==> config.mk <==
export PLATFORM = ihp-sg13g2
export DESIGN_NAME = imem_loader
export DESIGN_NICKNAME = d
export VERILOG_FILES = /design/src/rtl/imem_loader.sv
export SDC_FILE = /design/constraint.sdc
export NUM_CORES = 1
export LEC_CHECK = 0
export BUFFER_PORTS_ARGS = -buffer_cell sg13g2_buf_4
export CORE_MARGIN = 20
export CORE_UTILIZATION = 60
export CTS_BUF_LIST = sg13g2_buf_8
export DETAILED_ROUTE_END_ITERATION = 6
export PLACE_DENSITY = 0.91
export SLEW_MARGIN = 20
export SYNTH_ARGS = -nofsm -noshare
export SYNTH_HDL_FRONTEND = slang
export SYNTH_SLANG_ARGS = --single-unit
==> constraint.sdc <==
create_clock -name clk -period 2.8 [get_ports clk]
set_clock_uncertainty 0.1 [all_clocks]
set_input_delay 0.7 -clock clk [delete_from_list [all_inputs] [get_ports clk]]
set_output_delay 0.7 -clock clk [all_outputs]
set_load 0.1 [all_outputs]
==> src/rtl/imem_loader.sv <==
// imem_loader -- boot-time instruction-memory loader.
//
// Accepts a byte stream (valid/ready handshake) that carries a word count N
// followed by N 32-bit instruction words sent MSB first. Each word is written to
// instruction memory at consecutive addresses starting from BASE_ADDR. The CPU
// is held (cpu_hold=1) from reset or start until the load completes.
//
// Optional feature: define IMEM_LOADER_CHECKSUM_EN to make the stream carry one
// trailing byte. That byte must equal the XOR of the N byte and all data bytes.
// A mismatch sets the sticky err flag and leaves the CPU held.
//
// Parameters
//   ADDR_W     instruction-memory address width (default 8)
//   BASE_ADDR  address of the first loaded word (default 0)
// Ports
//   clk        sole clock, rising edge
//   rst        asynchronous, active-high reset
//   start      one-cycle load request (honoured only when idle)
//   in_valid   byte-stream valid
//   in_data    byte-stream data
//   in_ready   loader accepts a byte this cycle
//   wr_en      instruction-memory write strobe (one cycle per word)
//   wr_addr    instruction-memory write address
//   wr_data    instruction word to write
//   cpu_hold   holds CPU pc and register writes while high
//   done       one-cycle pulse on successful completion
//   err        sticky checksum-error flag (constant 0 without the checksum)
module imem_loader #(
   parameter int ADDR_W    = 8,
   parameter int BASE_ADDR = 0
) (
   input  logic              clk,
   input  logic              rst,
   input  logic              start,
   input  logic              in_valid,
   input  logic [7:0]        in_data,
   output logic              in_ready,
   output logic              wr_en,
   output logic [ADDR_W-1:0] wr_addr,
   output logic [31:0]       wr_data,
   output logic              cpu_hold,
   output logic              done,
   output logic              err
);

   // The word counter must hold both an 8-bit N and the 2**ADDR_W value
   // that N=0 stands for.
   localparam int                CNT_W = ((ADDR_W > 8) ? ADDR_W : 8) + 1;
   localparam logic [CNT_W-1:0]  FULL  = CNT_W'(1) << ADDR_W;
   localparam logic [CNT_W-1:0]  ONE   = CNT_W'(1);
   localparam logic [ADDR_W-1:0] BASE  = ADDR_W'(BASE_ADDR);

   typedef enum logic [2:0] {
      IDLE,
      LEN,
      DATA,
`ifdef IMEM_LOADER_CHECKSUM_EN
      CSUM,
`endif
      FIN
   } state_t;

   state_t           state;
   logic [1:0]       byte_cnt;
   logic [CNT_W-1:0] words_left;
   logic             accept;

`ifdef IMEM_LOADER_CHECKSUM_EN
   logic [7:0]       csum;
`else
   assign err = 1'b0;
`endif

   assign accept = in_valid & in_ready;

   always_ff @(posedge clk or posedge rst) begin
      if (rst) begin
         state      <= IDLE;
         in_ready   <= 1'b0;
         wr_en      <= 1'b0;
         wr_addr    <= BASE;
         wr_data    <= '0;
         cpu_hold   <= 1'b1;
         done       <= 1'b0;
         byte_cnt   <= '0;
         words_left <= '0;
`ifdef IMEM_LOADER_CHECKSUM_EN
         csum       <= '0;
         err        <= 1'b0;
`endif
      end else begin
         // The write strobe lasts exactly one cycle; the address advances
         // once that write has been presented.
         wr_en <= 1'b0;
         if (wr_en) begin
            wr_addr <= wr_addr + ADDR_W'(1);
         end

         case (state)
            IDLE: begin
               if (start) begin
                  state      <= LEN;
                  in_ready   <= 1'b1;
                  cpu_hold   <= 1'b1;
                  wr_addr    <= BASE;
                  byte_cnt   <= '0;
                  words_left <= '0;
`ifdef IMEM_LOADER_CHECKSUM_EN
                  csum       <= '0;
                  err        <= 1'b0;
`endif
               end
            end

            LEN: begin
               if (accept) begin
                  state      <= DATA;
                  words_left <= (in_data == 8'd0) ? FULL : CNT_W'(in_data);
`ifdef IMEM_LOADER_CHECKSUM_EN
                  csum       <= csum ^ in_data;
`endif
               end
            end

            DATA: begin
               if (accept) begin
                  // Shifting in MSB first leaves the 1st byte in [31:24]
                  // after four accepts; older bytes fall off the top.
                  wr_data  <= {wr_data[23:0], in_data};
                  byte_cnt <= byte_cnt + 2'd1;
`ifdef IMEM_LOADER_CHECKSUM_EN
                  csum     <= csum ^ in_data;
`endif
                  if (byte_cnt == 2'd3) begin
                     wr_en      <= 1'b1;
                     words_left <= words_left - ONE;
                     if (words_left == ONE) begin
`ifdef IMEM_LOADER_CHECKSUM_EN
                        state    <= CSUM;
`else
                        state    <= FIN;
                        in_ready <= 1'b0;
`endif
                     end
                  end
               end
            end

`ifdef IMEM_LOADER_CHECKSUM_EN
            CSUM: begin
               if (accept) begin
                  in_ready <= 1'b0;
                  if (in_data == csum) begin
                     state <= FIN;
                  end else begin
                     // Bad image: stay held, no done, flag sticks until next start.
                     err   <= 1'b1;
                     state <= IDLE;
                  end
               end
            end
`endif

            FIN: begin
               // First FIN cycle may still carry the last write; done follows
               // in the second cycle, then back to IDLE.
               if (!done) begin
                  done     <= 1'b1;
                  cpu_hold <= 1'b0;
               end else begin
                  done  <= 1'b0;
                  state <= IDLE;
               end
            end

            default: begin
               state    <= IDLE;
               in_ready <= 1'b0;
            end
         endcase
      end
   end

endmodule

==> ihp-sg13g2_excerpts/config.mk <==
# Excerpt of ihp-sg13g2/config.mk
# The design's config.mk overrides what is set with ?=.
export DONT_USE_CELLS += \
sg13g2_lgcp_1 \
sg13g2_sighold \
sg13g2_slgcp_1 \
sg13g2_dfrbp_2
export IO_PLACER_V ?= Metal2
export IO_PLACER_H ?= Metal3
export CORE_MARGIN ?= 17.5
export PLACE_DENSITY ?= 0.65
export MIN_ROUTING_LAYER    ?= Metal2
export MAX_ROUTING_LAYER    ?= Metal5
==> ihp-sg13g2_excerpts/tech.lef <==
# Excerpt of ihp-sg13g2/lef/sg13g2_tech.lef
LAYER Metal1
  TYPE ROUTING ;
  DIRECTION HORIZONTAL ;
  PITCH 0.42 ;
  WIDTH 0.16 ;
END Metal1
LAYER Metal2
  TYPE ROUTING ;
  DIRECTION VERTICAL ;
  PITCH 0.48 ;
  WIDTH 0.20 ;
END Metal2
LAYER Metal3
  TYPE ROUTING ;
  DIRECTION HORIZONTAL ;
  PITCH 0.42 ;
  WIDTH 0.20 ;
END Metal3
LAYER Metal4
  TYPE ROUTING ;
  DIRECTION VERTICAL ;
  PITCH 0.48 ;
  WIDTH 0.20 ;
END Metal4
LAYER Metal5
  TYPE ROUTING ;
  DIRECTION HORIZONTAL ;
  PITCH 0.42 ;
  WIDTH 0.20 ;
END Metal5
# Excerpt of ihp-sg13g2/lef/sg13g2_stdcell.lef
SITE CoreSite
  CLASS CORE ;
  SIZE 0.48 BY 3.78 ;
END CoreSite
==> ihp-sg13g2_excerpts/setRC.tcl <==
# Excerpt of ihp-sg13g2/setRC.tcl
# Resistance in kohm and capacitance in pF, per um of wire. Final timing uses extracted values instead.
set_layer_rc -layer Metal2 -resistance 2.53519E-03 -capacitance 1.69121E-04
set_layer_rc -layer Metal3 -resistance 1.54329E-03 -capacitance 1.82832E-04
set_layer_rc -layer Metal4 -resistance 6.31424E-04 -capacitance 1.66454E-04
set_layer_rc -layer Metal5 -resistance 6.84051E-04 -capacitance 8.57431E-05
set_wire_rc -signal -resistance 2.07259E-03 -capacitance 1.73072E-04
set_wire_rc -clock -resistance 2.48603E-03 -capacitance 1.44812E-04
==> ihp-sg13g2_excerpts/cells.lib <==
/* Excerpt of the cell library that the flow read, with its values unchanged. Cells: for some kinds
   of gate, the type with the most total area after synthesis of the first run. It also covers part
   of the worst setup path after layout of the first run. Delay tables are given for some arcs of
   that path, cut to the rows and columns near its slews and loads. Of an arc's conditions, only
   those that set its delay on the path are kept. Everything else is left out. */
/* ihp-sg13g2/lib/sg13g2_stdcell_typ_1p20V_25C.lib */
library (sg13g2_stdcell_typ_1p20V_25C) {
  delay_model : table_lookup;
  capacitive_load_unit (1,pf);
  leakage_power_unit : "1pW";
  time_unit : "1ns";
  voltage_unit : "1V";
  input_threshold_pct_fall : 50;
  input_threshold_pct_rise : 50;
  nom_temperature : 25;
  nom_voltage : 1.2;
  output_threshold_pct_fall : 50;
  output_threshold_pct_rise : 50;
  slew_lower_threshold_pct_fall : 20;
  slew_lower_threshold_pct_rise : 20;
  slew_upper_threshold_pct_fall : 80;
  slew_upper_threshold_pct_rise : 80;
  operating_conditions (sg13g2_stdcell_typ_1p20V_25C) {
    process : 1;
    temperature : 25;
    voltage : 1.2;
  }
  lu_table_template (TIMING_DELAY_7x7ds1) {
    variable_1 : input_net_transition;
    variable_2 : total_output_net_capacitance;
  }
  cell (sg13g2_a21o_1) {
    area : 12.7008;
    cell_leakage_power : 158.296;
    pin (X) {
      direction : "output";
      function : "((A1*A2)+B1)";
    }
    pin (A1) {
      direction : "input";
      capacitance : 0.00271758;
    }
    pin (A2) {
      direction : "input";
      capacitance : 0.00280734;
    }
    pin (B1) {
      direction : "input";
      capacitance : 0.00263163;
    }
  }
  cell (sg13g2_buf_1) {
    area : 7.2576;
    pin (X) {
      direction : "output";
      function : "A";
      timing () {
        related_pin : "A";
        timing_sense : positive_unate;
        timing_type : combinational;
        cell_rise (TIMING_DELAY_7x7ds1) {
          index_1 ("0.0966, 0.174, 0.3294");
          index_2 ("0.0234, 0.039, 0.0648");
          values ( \
            "0.149228, 0.192875, 0.26469", \
            "0.170779, 0.214343, 0.286279", \
            "0.202704, 0.246186, 0.317797" \
          );
        }
      }
    }
    pin (A) {
      direction : "input";
      capacitance : 0.00226339;
    }
  }
  cell (sg13g2_buf_4) {
    area : 14.5152;
    pin (X) {
      direction : "output";
      function : "A";
      timing () {
        related_pin : "A";
        timing_sense : positive_unate;
        timing_type : combinational;
        cell_rise (TIMING_DELAY_7x7ds1) {
          index_1 ("0.0186, 0.0966");
          index_2 ("0.001, 0.0936");
          values ( \
            "0.0708627, 0.146472", \
            "0.112562, 0.189354" \
          );
        }
      }
    }
    pin (A) {
      direction : "input";
      capacitance : 0.00370215;
    }
  }
  cell (sg13g2_dfrbpq_1) {
    area : 48.9888;
    cell_leakage_power : 510.516;
    pin (Q) {
      direction : "output";
      function : "IQ";
    }
    pin (CLK) {
      direction : "input";
      capacitance : 0.00276968;
    }
    pin (D) {
      direction : "input";
      capacitance : 0.00141962;
    }
    pin (RESET_B) {
      direction : "input";
      capacitance : 0.00508666;
    }
    ff (IQ,IQN) {
      clear : "RESET_B'";
      clocked_on : "CLK";
      next_state : "D";
    }
  }
  cell (sg13g2_mux2_1) {
    area : 18.144;
    cell_leakage_power : 246.339;
    pin (X) {
      direction : "output";
      function : "(!S*A0)+(S*A1)";
      timing () {
        related_pin : "S";
        timing_sense : negative_unate;
        timing_type : combinational;
        when : "(A0 * !A1)";
        cell_fall (TIMING_DELAY_7x7ds1) {
          index_1 ("0.0966, 0.174, 0.3294");
          index_2 ("0.001, 0.0234, 0.039");
          values ( \
            "0.171992, 0.237997, 0.274246", \
            "0.193266, 0.259153, 0.295551", \
            "0.223782, 0.289763, 0.326061" \
          );
        }
      }
    }
    pin (A0) {
      direction : "input";
      capacitance : 0.00278055;
    }
    pin (A1) {
      direction : "input";
      capacitance : 0.00288461;
    }
    pin (S) {
      direction : "input";
      capacitance : 0.00505031;
    }
  }
  cell (sg13g2_nand2_1) {
    area : 7.2576;
    pin (Y) {
      direction : "output";
      function : "!(A*B)";
      timing () {
        related_pin : "A";
        timing_sense : negative_unate;
        timing_type : combinational;
        cell_fall (TIMING_DELAY_7x7ds1) {
          index_1 ("0.0186, 0.0966, 0.174");
          index_2 ("0.001, 0.0234, 0.039");
          values ( \
            "0.0301493, 0.124142, 0.187883", \
            "0.0529312, 0.165599, 0.230177", \
            "0.0657727, 0.201198, 0.27019" \
          );
        }
      }
    }
    pin (A) {
      direction : "input";
      capacitance : 0.00288593;
    }
    pin (B) {
      direction : "input";
      capacitance : 0.00297812;
    }
  }
  cell (sg13g2_nor2_2) {
    area : 10.8864;
    pin (Y) {
      direction : "output";
      function : "!(A+B)";
      timing () {
        related_pin : "B";
        timing_sense : negative_unate;
        timing_type : combinational;
        cell_rise (TIMING_DELAY_7x7ds1) {
          index_1 ("0.0966, 0.174");
          index_2 ("0.001, 0.0234, 0.039");
          values ( \
            "0.0515849, 0.133242, 0.179925", \
            "0.062146, 0.161613, 0.212425" \
          );
        }
      }
    }
    pin (A) {
      direction : "input";
      capacitance : 0.00580332;
    }
    pin (B) {
      direction : "input";
      capacitance : 0.00560432;
    }
  }
}
The excerpt's cells in the synthesized netlist of the first run:

Cells by type
* dfrbpq_1: number 57, area 2792.4 um^2
* mux2_1: number 32, area 580.6 um^2
* a21o_1: number 13, area 165.1 um^2
* nand2_1: number 13, area 94.3 um^2
* buf_1: number 4, area 29.0 um^2
* buf_4: number 2, area 29.0 um^2
* nor2_2: number 1, area 10.9 um^2
* other types (27): number 104, area 1055.6 um^2
* all cells: number 226, area 4757.0 um^2

Slew, load and delay along the final worst setup path of the first run:

With extracted wires. A load is pins plus wire; the timer also models wire resistance, so a delay can differ from the table's value at that load.

* path type: in2reg
* arrival at the input port: 0.7000 ns

Arcs
* buf_4: pins A -> X, edges rise -> rise, wire delay to the input 0.0001 ns, slew at the input 0.0002 ns, fanout 3, load capacitance 0.0102 pF, arc delay 0.0685 ns, output arrival 0.7686 ns
* nand2_1: pins A -> Y, edges rise -> fall, wire delay to the input 0.0000 ns, slew at the input 0.0267 ns, fanout 3, load capacitance 0.0182 pF, arc delay 0.1058 ns, output arrival 0.8745 ns
* nor2_2: pins B -> Y, edges fall -> rise, wire delay to the input 0.0002 ns, slew at the input 0.1169 ns, fanout 5, load capacitance 0.0367 pF, arc delay 0.1809 ns, output arrival 1.0556 ns
* buf_1: pins A -> X, edges rise -> rise, wire delay to the input 0.0008 ns, slew at the input 0.1714 ns, fanout 5, load capacitance 0.0345 pF, arc delay 0.2007 ns, output arrival 1.2572 ns
* buf_1: pins A -> X, edges rise -> rise, wire delay to the input 0.0004 ns, slew at the input 0.1465 ns, fanout 8, load capacitance 0.0515 pF, arc delay 0.2408 ns, output arrival 1.4984 ns
* mux2_1: pins S -> X, edges rise -> fall, wire delay to the input 0.0007 ns, slew at the input 0.2146 ns, fanout 1, load capacitance 0.0110 pF, arc delay 0.2304 ns, output arrival 1.7294 ns

* arrival: 1.7297 ns
* required time: 2.7946 ns
* setup slack: 1.0649 ns

==> flow_summary_export.csv, run 1 <==
group,metric,value,unit
status,outcome,"complete, but fails checks",
status,failing_checks,"fanout limit",
grt,grt_pass1_wl,14000,um
power_and_ir_drop,p_clk_share,16.4,%
critical_path,worstPathArrival,1.73,ns
clock_tree,postCtsSetupBuffers,0,
critical_path,critPathLaunchType,"input pin",
logic_synthesis,synth_area,4760,um^2
critical_path,worstSetupPathType,"in -> reg",
sta,hold_slack,0.212,ns
logic_synthesis,cell_count_after_synthesis,226,
critical_path,endpoint_kind,"register",
power_and_ir_drop,total_leakage_power,143,nW
routing,routed_wirelength,9160,um
layout,final_net_count,323,
logic_synthesis,synth-warning-count,1,
power_and_ir_drop,total_power_divided_by_cell_area,698,nW/um^2
clock_tree,cts_tree,"done",
layout,area_growth,26.6,%
sta,worst_pin_slew,0.319,ns
power_and_ir_drop,combPwrFrac,42.0,%
floorplan,row_count,22,
routing,drt_first_iter_violations,181,
clock_tree,cts_made_buffers,17,
clock_tree,cts_hold_repair.buffers,0,
floorplan,tapCellCount,0,
layout,register_area,2790,um^2
logic_synthesis,synthDistinctLibCells,34,
floorplan,initial_core_util,64.4,%
power_and_ir_drop,ir_worst_vdd,4.53,mV
sta,fin_crit,1.74,ns
sta,period_share,62.0,%
routing,ant_nets,0,
sta,maxSlewViolCount,0,
sta,slew-limit-headroom,87.3,%
placement,place.detailed.hpwl,6460,um
layout,num_antenna_cells,0,
power_and_ir_drop,switching_share,38.8,%
floorplan,die_area,16700,um^2
placement,buffer_ports.inserted,55,
hold_path,hold_class,"reg -> reg",
layout,multi_input_area,1790,um^2
grt,grt_max_degree,17,
routing,drt_drc_violations_left,0,
power_and_ir_drop,pwr-share-seq,41.7,%
clock_tree,post_cts_clock_slew_at_the_launch_and_capture_registers_of_the_worst_setup_and_hold_paths,0.03,ns
grt,via_count_of_the_first_global_routing_pass,2029,
floorplan,floorplan.die.width,129,um
sta,clock.fmax,576,MHz
clock_tree,root_buffer,"sg13g2_buf_8",
floorplan,placeableCoreArea,7380,um^2
sta,fanout_violations,1,
logic_synthesis,synthesis.area_per_instance,21.1,um^2
logic_synthesis,synthesized_net_count,238,
run,max-cap-violations,0,
clock_tree,post_cts.resized_instances,0,
grt,gr-total-overflow,0,
logic_synthesis,synth.yosys.seq_area_share,58.7,%
floorplan,die-height,129,um
logic_synthesis,postSynthRegisterBits,57,
floorplan,ios,57,
critical_path,critPathRequiredTime,2.79,ns
power_and_ir_drop,p_int,2.57,mW
sta,finalSetupTns,0,ns
layout,post_route_cells_drive_above_1_share,24.4,%
routing,first_drt_pass_iteration_count,4,
routing,vias,2058,
sta,unrepaired_setup_endpoints_after_global_routing,"no",
routing,route.detailed.wl_per_inst,29.0,um
clock_tree,htree_levels,4,
grt,grtUsageTotal,7.99,%
power_and_ir_drop,power.switching,1.63,mW
critical_path,crit_fanout,8,
placement,globalplace.congestion,0.490,
clock_tree,clock-sinks,57,
sta,timing.final.hold_violations,0,
sta,setup-violations-final,0,
layout,fillerInstances,244,
routing,post_drt_via_cell_ratio,6.51,
clock_tree,clk-insertion-delay-late,0.22,ns
grt,initial_antenna_violation_count,0,
clock_tree,maximum_root_to_sink_buffer_count,2,
[placed cells by master (no fill, tap or decap), drive strengths merged, types with 2 or more instances in the layout]
cell type / Yosys / layout
xnor2: 3 / 3
nor4: 5 / 5
buf: 11 / 94
dfrbpq: 57 / 57
nor2b: 4 / 4
a22oi: 9 / 9
a21oi: 5 / 5
nand2b: 5 / 5
nand4: 2 / 2
nand2: 13 / 13
a21o: 13 / 13
and2: 3 / 3
mux2: 32 / 32
nand3b: 3 / 3
nand3: 9 / 9
o21ai: 15 / 15
inv: 6 / 13
xor2: 6 / 6
nor3: 5 / 5
nor2: 14 / 14
[critical path: stages]
cell and delay (ns):
sg13g2_buf_4 0.07, sg13g2_nand2_1 0.11, sg13g2_nor2_2 0.18, sg13g2_buf_1 0.20, sg13g2_buf_1 0.24, sg13g2_mux2_1 0.23
[through the flow]
step	utilization [%]	cells	setup WS [ns]	total power, mW	area [um^2]
2_1_floorplan	-	226	0.793	3.06	4760
3_3_place_gp	75.6	292	0.969	3.47	5580
3_5_place_dp	75.6	292	0.911	3.50	5580
4_1_cts	81.5	316	1.09	4.22	6020
5_1_grt	81.5	316	1.02	4.35	6020
6_report	81.5	316	1.06	4.20	6020
[per-layer routing]
| metal | wire length, um | vias up | share of wire (%) | GRT usage, % |
|---|---|---|---|---|
| Metal3 | 3790 | 69 | 41 | 11.5 |
| Metal5 | 0 | - | 0 | 0 |
| Metal1 | - | 1018 | - | - |
| Metal4 | 318 | 0 | 3.5 | 0 |
| Metal2 | 5050 | 971 | 55 | 21.7 |
[cell families after synthesis]
kind of cell	Yosys count	synth area share, %
other cells	1	0.153
compound gates	43	9.64
flops	57	58.7
simple gates	67	13.0
buf+inv	17	3.51
mux	32	12.2
xor+xnor	9	2.75
[state kept, by name (all words and copies together), names as in the netlist]
signal and cells:
in_ready 1, words_left 9, wr_en 1, byte_cnt 2
state 2, wr_data 32, cpu_hold 1, wr_addr 8
done 1
[layout make-up]
type	instances	area share, %
Inverter	6	0.572
Tie cell	1	0.121
Sequential cell	57	46.4
Clock buffer	17	6.66
Clock inverter	7	0.633
Timing Repair Buffer	77	15.9
Multi-Input combinational cell	151	29.7
[final timing paths]
path	depth (start not counted)	startpoint	endpoint	slack, ns
setup / recovery	6	in_valid	wr_data[13]	1.06
hold / removal	1	done	done	0.21
setup reg to reg	5	state[0]	wr_data[13]	1.30
hold reg to reg	1	done	done	0.21
max in group asynchronous	5	rst	wr_data[15]	1.30
min in group asynchronous	3	rst	wr_addr[3]	0.80
[synth_stat cells, drive strengths merged]
library cell	count	share of area, %
nor4	5	1.4
a21o	13	3.5
a22oi	9	2.1
nand2	13	2.0
nand3b	3	0.80
or4	1	0.31
buf	11	2.8
xnor2	3	0.92
and4	1	0.31
or2	1	0.19
inv	6	0.72
nor3	5	0.95
mux2	32	12
tielo	1	0.15
nor2b	4	0.84
nand3	9	1.7
a21oi	5	0.95
nand2b	5	1.1
o21ai	15	2.9
or3	1	0.27
dfrbpq	57	59
and2	3	0.57
nor2	14	2.2
xor2	6	1.8
nand4	2	0.46
a221oi	1	0.31
[power by group through the flow]
stage,logic (mW),clock network [mW],registers (mW)
6_report,1.77,0.688,1.75
5_1_grt,1.84,0.728,1.78
4_1_cts,1.77,0.693,1.75
3_5_place_dp,1.75,0,1.75
3_3_place_gp,1.73,0,1.74
2_1_floorplan,0.564,0,2.50
Note: power is estimated with default switching activity, not from simulation.
==> run 2: changes to the inputs <==
Settings changed: CORE_UTILIZATION 60 to 51, PLACE_DENSITY 0.91 to 0.83.
Clock period 2.8 ns to 1.46 ns, I/O delays scaled along.
==> run 2 against run 1 <==
The run still ends with fanout limit unresolved. Worst hold slack gained 0.0043 ns. Critical path type is now reg -> reg. Final cell count grew 1.9%. Flip-flop and latch count did not move. Global-route usage down 0.94 points. Critical endpoint is now words_left[6]. Largest power group unchanged. Clock power rose by 90%. Total power up 92%. Routed wire length down 2.8%. Register-to-register slack lost 1.1 ns. Utilization shrank 12 points. Design area grew 1.2%. Clock-buffer cell count unchanged. Non-clock buffer count increased by 6.
==> flow_summary_export.csv, run 2 (synthesis results as in run 1) <==
group,metric,value,unit
critical_path,critPathRequiredTime,1.46,ns
layout,fin_area,6090,um^2
grt,initial_antenna_violation_count,0,
status,outcome,"complete, but fails checks",
sta,maxSlewViolCount,0,
sta,slew-limit-headroom,87.7,%
floorplan,tapCellCount,0,
clock_tree,postCtsSetupBuffers,0,
routing,routed_wirelength,8900,um
layout,register_with_the_most_flip_flops,"wr_data",
critical_path,critical-path-max-stage-delay,0.22,ns
sta,worst_pin_slew,0.309,ns
routing,vias,2005,
power_and_ir_drop,total_leakage_power,217,nW
sta,timing.final.hold_violations,0,
routing,drt_drc_violations_left,0,
floorplan,row_count,24,
status,failing_checks,"fanout limit",
grt,gr-total-overflow,0,
sta,fin_crit,1.27,ns
routing,first_drt_pass_iteration_count,4,
clock_tree,htree_levels,4,
placement,buffer_ports.inserted,55,
sta,clock.fmax,784,MHz
floorplan,floorplan.die.width,137,um
critical_path,crit_fanout,8,
clock_tree,maximum_root_to_sink_buffer_count,2,
critical_path,endpoint_kind,"register",
clock_tree,clk-insertion-delay-late,0.22,ns
layout,largestRegisters,"wr_data (32), words_left (9), wr_addr (8)",
grt,via_count_of_the_first_global_routing_pass,2044,
floorplan,ios,57,
sta,unrepaired_setup_endpoints_after_global_routing,"no",
routing,drt_first_iter_violations,121,
critical_path,worstPathArrival,1.28,ns
layout,num_antenna_cells,0,
routing,route.detailed.wl_per_inst,27.6,um
clock_tree,cts_tree,"done",
power_and_ir_drop,total_power_divided_by_cell_area,1320,nW/um^2
sta,fanout_violations,1,
critical_path,critical_path_cell_by_cell,"nor2b_2 -> nand3_1 -> buf_1 -> buf_1 -> a22oi_1 -> a21o_1",
critical_path,timing.critical_path.mode_cell,"sg13g2_buf_1",
placement,placed_area,5650,um^2
floorplan,die_area,18700,um^2
power_and_ir_drop,ir_worst_vdd,10.1,mV
sta,setup-violations-final,0,
layout,core_util_final,70.0,%
layout,most-common-layout-cells,"57 x sg13g2_dfrbpq_1, 55 x sg13g2_buf_4, 32 x sg13g2_mux2_1",
clock_tree,clock-sinks,57,
critical_path,critPathLaunchType,"register",
sta,finalSetupTns,0,ns
clock_tree,post_cts.resized_instances,0,
floorplan,placeableCoreArea,8710,um^2
clock_tree,cts_made_buffers,17,
run,max-cap-violations,0,
placement,globalplace.congestion,0.472,
layout,final_net_count,329,
grt,grt_pass1_wl,14100,um
placement,place.detailed.hpwl,6760,um
sta,period_share,87.3,%
layout,post_route_cells_drive_above_1_share,26.1,%
layout,number_of_flip_flops_in_the_largest_register,32,
power_and_ir_drop,power,8.06,mW
grt,grt_max_degree,17,
clock_tree,cts_hold_repair.buffers,0,
layout,mostFrequentLayoutCell,"sg13g2_dfrbpq_1",
critical_path,worst_path_max_delay_cell,"sg13g2_dfrbpq_1",
floorplan,die-height,137,um
hold_path,hold_class,"reg -> reg",
grt,grtUsageTotal,7.05,%
clock_tree,root_buffer,"sg13g2_buf_8",
clock_tree,post_cts_clock_slew_at_the_launch_and_capture_registers_of_the_worst_setup_and_hold_paths,0.03,ns
critical_path,worstSetupPathType,"reg -> reg",
routing,ant_nets,0,
floorplan,initial_core_util,54.6,%
routing,post_drt_via_cell_ratio,6.23,
layout,area_growth,28.1,%
run 2: critical path: cells and delay by family (launching register included):
family                 cells  cell delay (ns)
AO/OA/AOI/OAI              2             0.20
buffers and inverters      2             0.28
flip-flops                 1             0.22
AND/OR/NAND/NOR            2             0.35
run 2: area by class of cell:
cell class | count | area (um^2)
Clock buffer | 17 | 401
Fill cell | 374 | 2620
Tie cell | 1 | 7.26
Inverter | 6 | 36.3
Clock inverter | 7 | 38.1
Sequential cell | 57 | 2790
Multi-Input combinational cell | 151 | 1790
Timing Repair Buffer | 83 | 1030
run 2: routing by layer:
layer,up-vias,wire length (um),GRT usage [%]
Metal4,0,223,0.0769
Metal2,920,4820,18.4
Metal1,1033,-,-
Metal5,-,0,0
Metal3,52,3860,10.6
run 2: per-stage QoR:
stage               instances  setup WS, ns  hold slack, ns
floorplan                 226         0.105           0.182
global placement          298         0.156           0.200
detailed placement        298         0.129           0.213
CTS                       322         0.203           0.222
global route              322         0.127           0.225
finish                    322         0.185           0.217
run 2: report_power, final:
group          internal [mW]  switching, mW
logic                   1.11           2.29
registers               2.99          0.356
clock network          0.858          0.454
run 2: path summary, 6_finish.rpt:
check                           endpoint  cells past startpoint  slack [ns]  startpoint
hold reg to reg                     done                      1        0.22        done
hold / removal                      done                      1        0.22        done
setup / recovery           words_left[6]                      6        0.19    state[1]
min in group asynchronous    wr_data[12]                      2        0.30         rst
setup reg to reg           words_left[6]                      6        0.19    state[1]
max in group asynchronous    wr_data[17]                      4        0.60         rst
==> run 3: changes to the inputs <==
Settings changed: CELL_PAD_IN_SITES_DETAIL_PLACEMENT set to 0, CELL_PAD_IN_SITES_GLOBAL_PLACEMENT set to 2, CORE_UTILIZATION 51 to 35, MAX_ROUTING_LAYER set to Metal4, PLACE_DENSITY 0.83 to 0.81.
==> run 3 against run 2 <==
The run still ends with fanout limit unresolved. Utilization down 23 points. Critical endpoint is now words_left[4]. Largest cell class unchanged. Global-route usage up 0.24 points. First-iteration DRC count shrank 23%. Worst setup slack better by 0.036 ns. Total power decreased by 0.14%. Critical path type unchanged. Final cell count fell by 0.31%. Routed wire length shrank 0.29%. Worst hold slack got worse by 0.0081 ns.
==> flow_summary_export.csv, run 3 (synthesis results as in run 1) <==
group,metric,value,unit
clock_tree,clk-insertion-delay-late,0.22,ns
floorplan,die_area,24500,um^2
placement,placed_cells,297,
floorplan,tapCellCount,0,
floorplan,die-height,157,um
layout,mostFrequentLayoutCell,"sg13g2_buf_4",
layout,area_growth,29.1,%
sta,clock.fmax,807,MHz
critical_path,critical_path.reg2reg.endpoint,"words_left[4]",
layout,post_layout_nonfiller_instances,321,
power_and_ir_drop,total_leakage_power,484,nW
routing,vias,1880,
routing,routed_wirelength,8870,um
sta,period_share,84.9,%
layout,largestRegisters,"wr_data (32), words_left (9), wr_addr (8)",
placement,globalplace.congestion,0.595,
routing,drt_first_iter_violations,93,
sta,unrepaired_setup_endpoints_after_global_routing,"no",
layout,fin_area,6140,um^2
hold_path,worstHoldStart,"done",
floorplan,floorplan.die.width,157,um
routing,drt_drc_violations_left,0,
routing,metal2_length,4770,um
hold_path,min_path_cells,1,
routing,metal4_wirelength,35,um
sta,timing.final.hold_violations,0,
hold_path,worstHoldEndpoint,"done",
floorplan,placeableCoreArea,13200,um^2
hold_path,hold_class,"reg -> reg",
run,max-cap-violations,0,
grt,gr-max-usage-layer,"Metal2",
grt,via_count_of_the_first_global_routing_pass,2069,
critical_path,number_of_cell_instances_on_the_worst_register_to_register_path,6,
layout,register_with_the_most_flip_flops,"wr_data",
layout,post_route_cells_drive_above_1_share,28.0,%
status,failing_checks,"fanout limit",
clock_tree,cts_hold_repair.buffers,0,
status,outcome,"complete, but fails checks",
clock_tree,cts_made_buffers,17,
power_and_ir_drop,switching_share,38.0,%
clock_tree,root_buffer,"sg13g2_buf_8",
clock_tree,htree_levels,4,
grt,metal4_usage,0,%
clock_tree,postCtsSetupBuffers,0,
floorplan,initial_core_util,36.1,%
critical_path,critPathRequiredTime,1.46,ns
layout,final_net_count,328,
layout,num_antenna_cells,0,
clock_tree,maximum_root_to_sink_buffer_count,2,
clock_tree,post_cts_clock_slew_at_the_launch_and_capture_registers_of_the_worst_setup_and_hold_paths,0.03,ns
sta,fanout_violations,1,
grt,gr-total-overflow,0,
routing,route.detailed.wl_per_inst,27.6,um
power_and_ir_drop,combPwrFrac,42.2,%
sta,setup-violations-final,0,
sta,worst_pin_slew,0.392,ns
layout,number_of_flip_flops_in_the_largest_register,32,
power_and_ir_drop,ir_worst_vdd,17.6,mV
sta,finalSetupTns,0,ns
power_and_ir_drop,pwr-share-seq,41.6,%
floorplan,ios,57,
placement,place.detailed.hpwl,6890,um
grt,groute.layer.metal3.usage,8.73,%
placement,placed_area,5700,um^2
critical_path,endpoint_kind,"register",
grt,grt_max_degree,17,
critical_path,r2r_slack,0.22,ns
critical_path,worstPathArrival,1.24,ns
clock_tree,cts_tree,"done",
clock_tree,post_cts.resized_instances,0,
sta,fin_crit,1.24,ns
layout,core_util_final,46.6,%
critical_path,worstSetupPathType,"reg -> reg",
clock_tree,clock-sinks,57,
grt,initial_antenna_violation_count,0,
critical_path,reg2reg_from,"state[1]",
power_and_ir_drop,p_int,4.99,mW
routing,post_drt_via_cell_ratio,5.86,
power_and_ir_drop,p_clk_share,16.2,%
power_and_ir_drop,total_power_divided_by_cell_area,1310,nW/um^2
grt,grtUsageTotal,7.29,%
grt,grt_pass1_wl,13900,um
grt,grtUsagemetal2,12.7,%
routing,first_drt_pass_iteration_count,4,
sta,maxSlewViolCount,0,
critical_path,crit_fanout,8,
layout,most-common-layout-cells,"58 x sg13g2_buf_4, 57 x sg13g2_dfrbpq_1, 32 x sg13g2_mux2_1",
routing,ant_nets,0,
sta,slew-limit-headroom,84.4,%
critical_path,critPathLaunchType,"register",
routing,total_length_of_routed_metal3_wires,4070,um
power_and_ir_drop,power.switching,3.06,mW
placement,buffer_ports.inserted,55,
floorplan,row_count,30,
## run 3: critical path: stages (launching register included)
cell,delay [ns]
sg13g2_dfrbpq_1,0.23
sg13g2_nor2b_2,0.15
sg13g2_buf_1,0.14
sg13g2_buf_1,0.20
sg13g2_nand3b_1,0.12
sg13g2_a22oi_1,0.10
sg13g2_a21o_1,0.08
## run 3: how the worst max path moves through the flow
stage | from | to | slack [ns]
after global placement | in_valid | words_left[3] | 0.14
final | state[1] | words_left[4] | 0.22
after detailed placement | in_valid | words_left[8] | 0.12
after global routing | state[1] | words_left[4] | 0.13
after floorplan | in_ready | wr_data[11] | 0.11
after CTS | state[0] | words_left[5] | 0.22
## run 3: per-stage QoR
| step | hold WS (ns) | setup slack, ns | total power [mW] |
|---|---|---|---|
| after floorplan | 0.182 | 0.105 | 5.87 |
| after global placement | 0.198 | 0.136 | 6.76 |
| after detailed placement | 0.206 | 0.120 | 6.79 |
| after CTS | 0.213 | 0.224 | 8.12 |
| after global routing | 0.226 | 0.129 | 8.38 |
| final | 0.209 | 0.221 | 8.05 |
## run 3: cell type report
type / instances / area [um^2]
multi-input cells: 151 / 1790
clock buffers: 17 / 401
clock inverters: 7 / 38.1
tie cells: 1 / 7.26
flip-flops and latches: 57 / 2790
fillers: 768 / 7030
inverters: 6 / 36.3
repair buffers: 82 / 1080
## run 3: routing by layer
| layer | vias up | share of wire (%) |
|---|---|---|
| Metal5 | - | 0 |
| Metal4 | 0 | 0.39 |
| Metal3 | 12 | 46 |
| Metal2 | 833 | 54 |
| Metal1 | 1035 | - |
## run 3: power groups by stage
| stage | clock, mW | sequential [mW] | combinational [mW] |
|---|---|---|---|
| after detailed placement | 0 | 3.37 | 3.42 |
| final | 1.31 | 3.34 | 3.40 |
| after CTS | 1.34 | 3.36 | 3.42 |
| after global placement | 0 | 3.36 | 3.40 |
| after global routing | 1.40 | 3.42 | 3.56 |
| after floorplan | 0 | 4.78 | 1.08 |
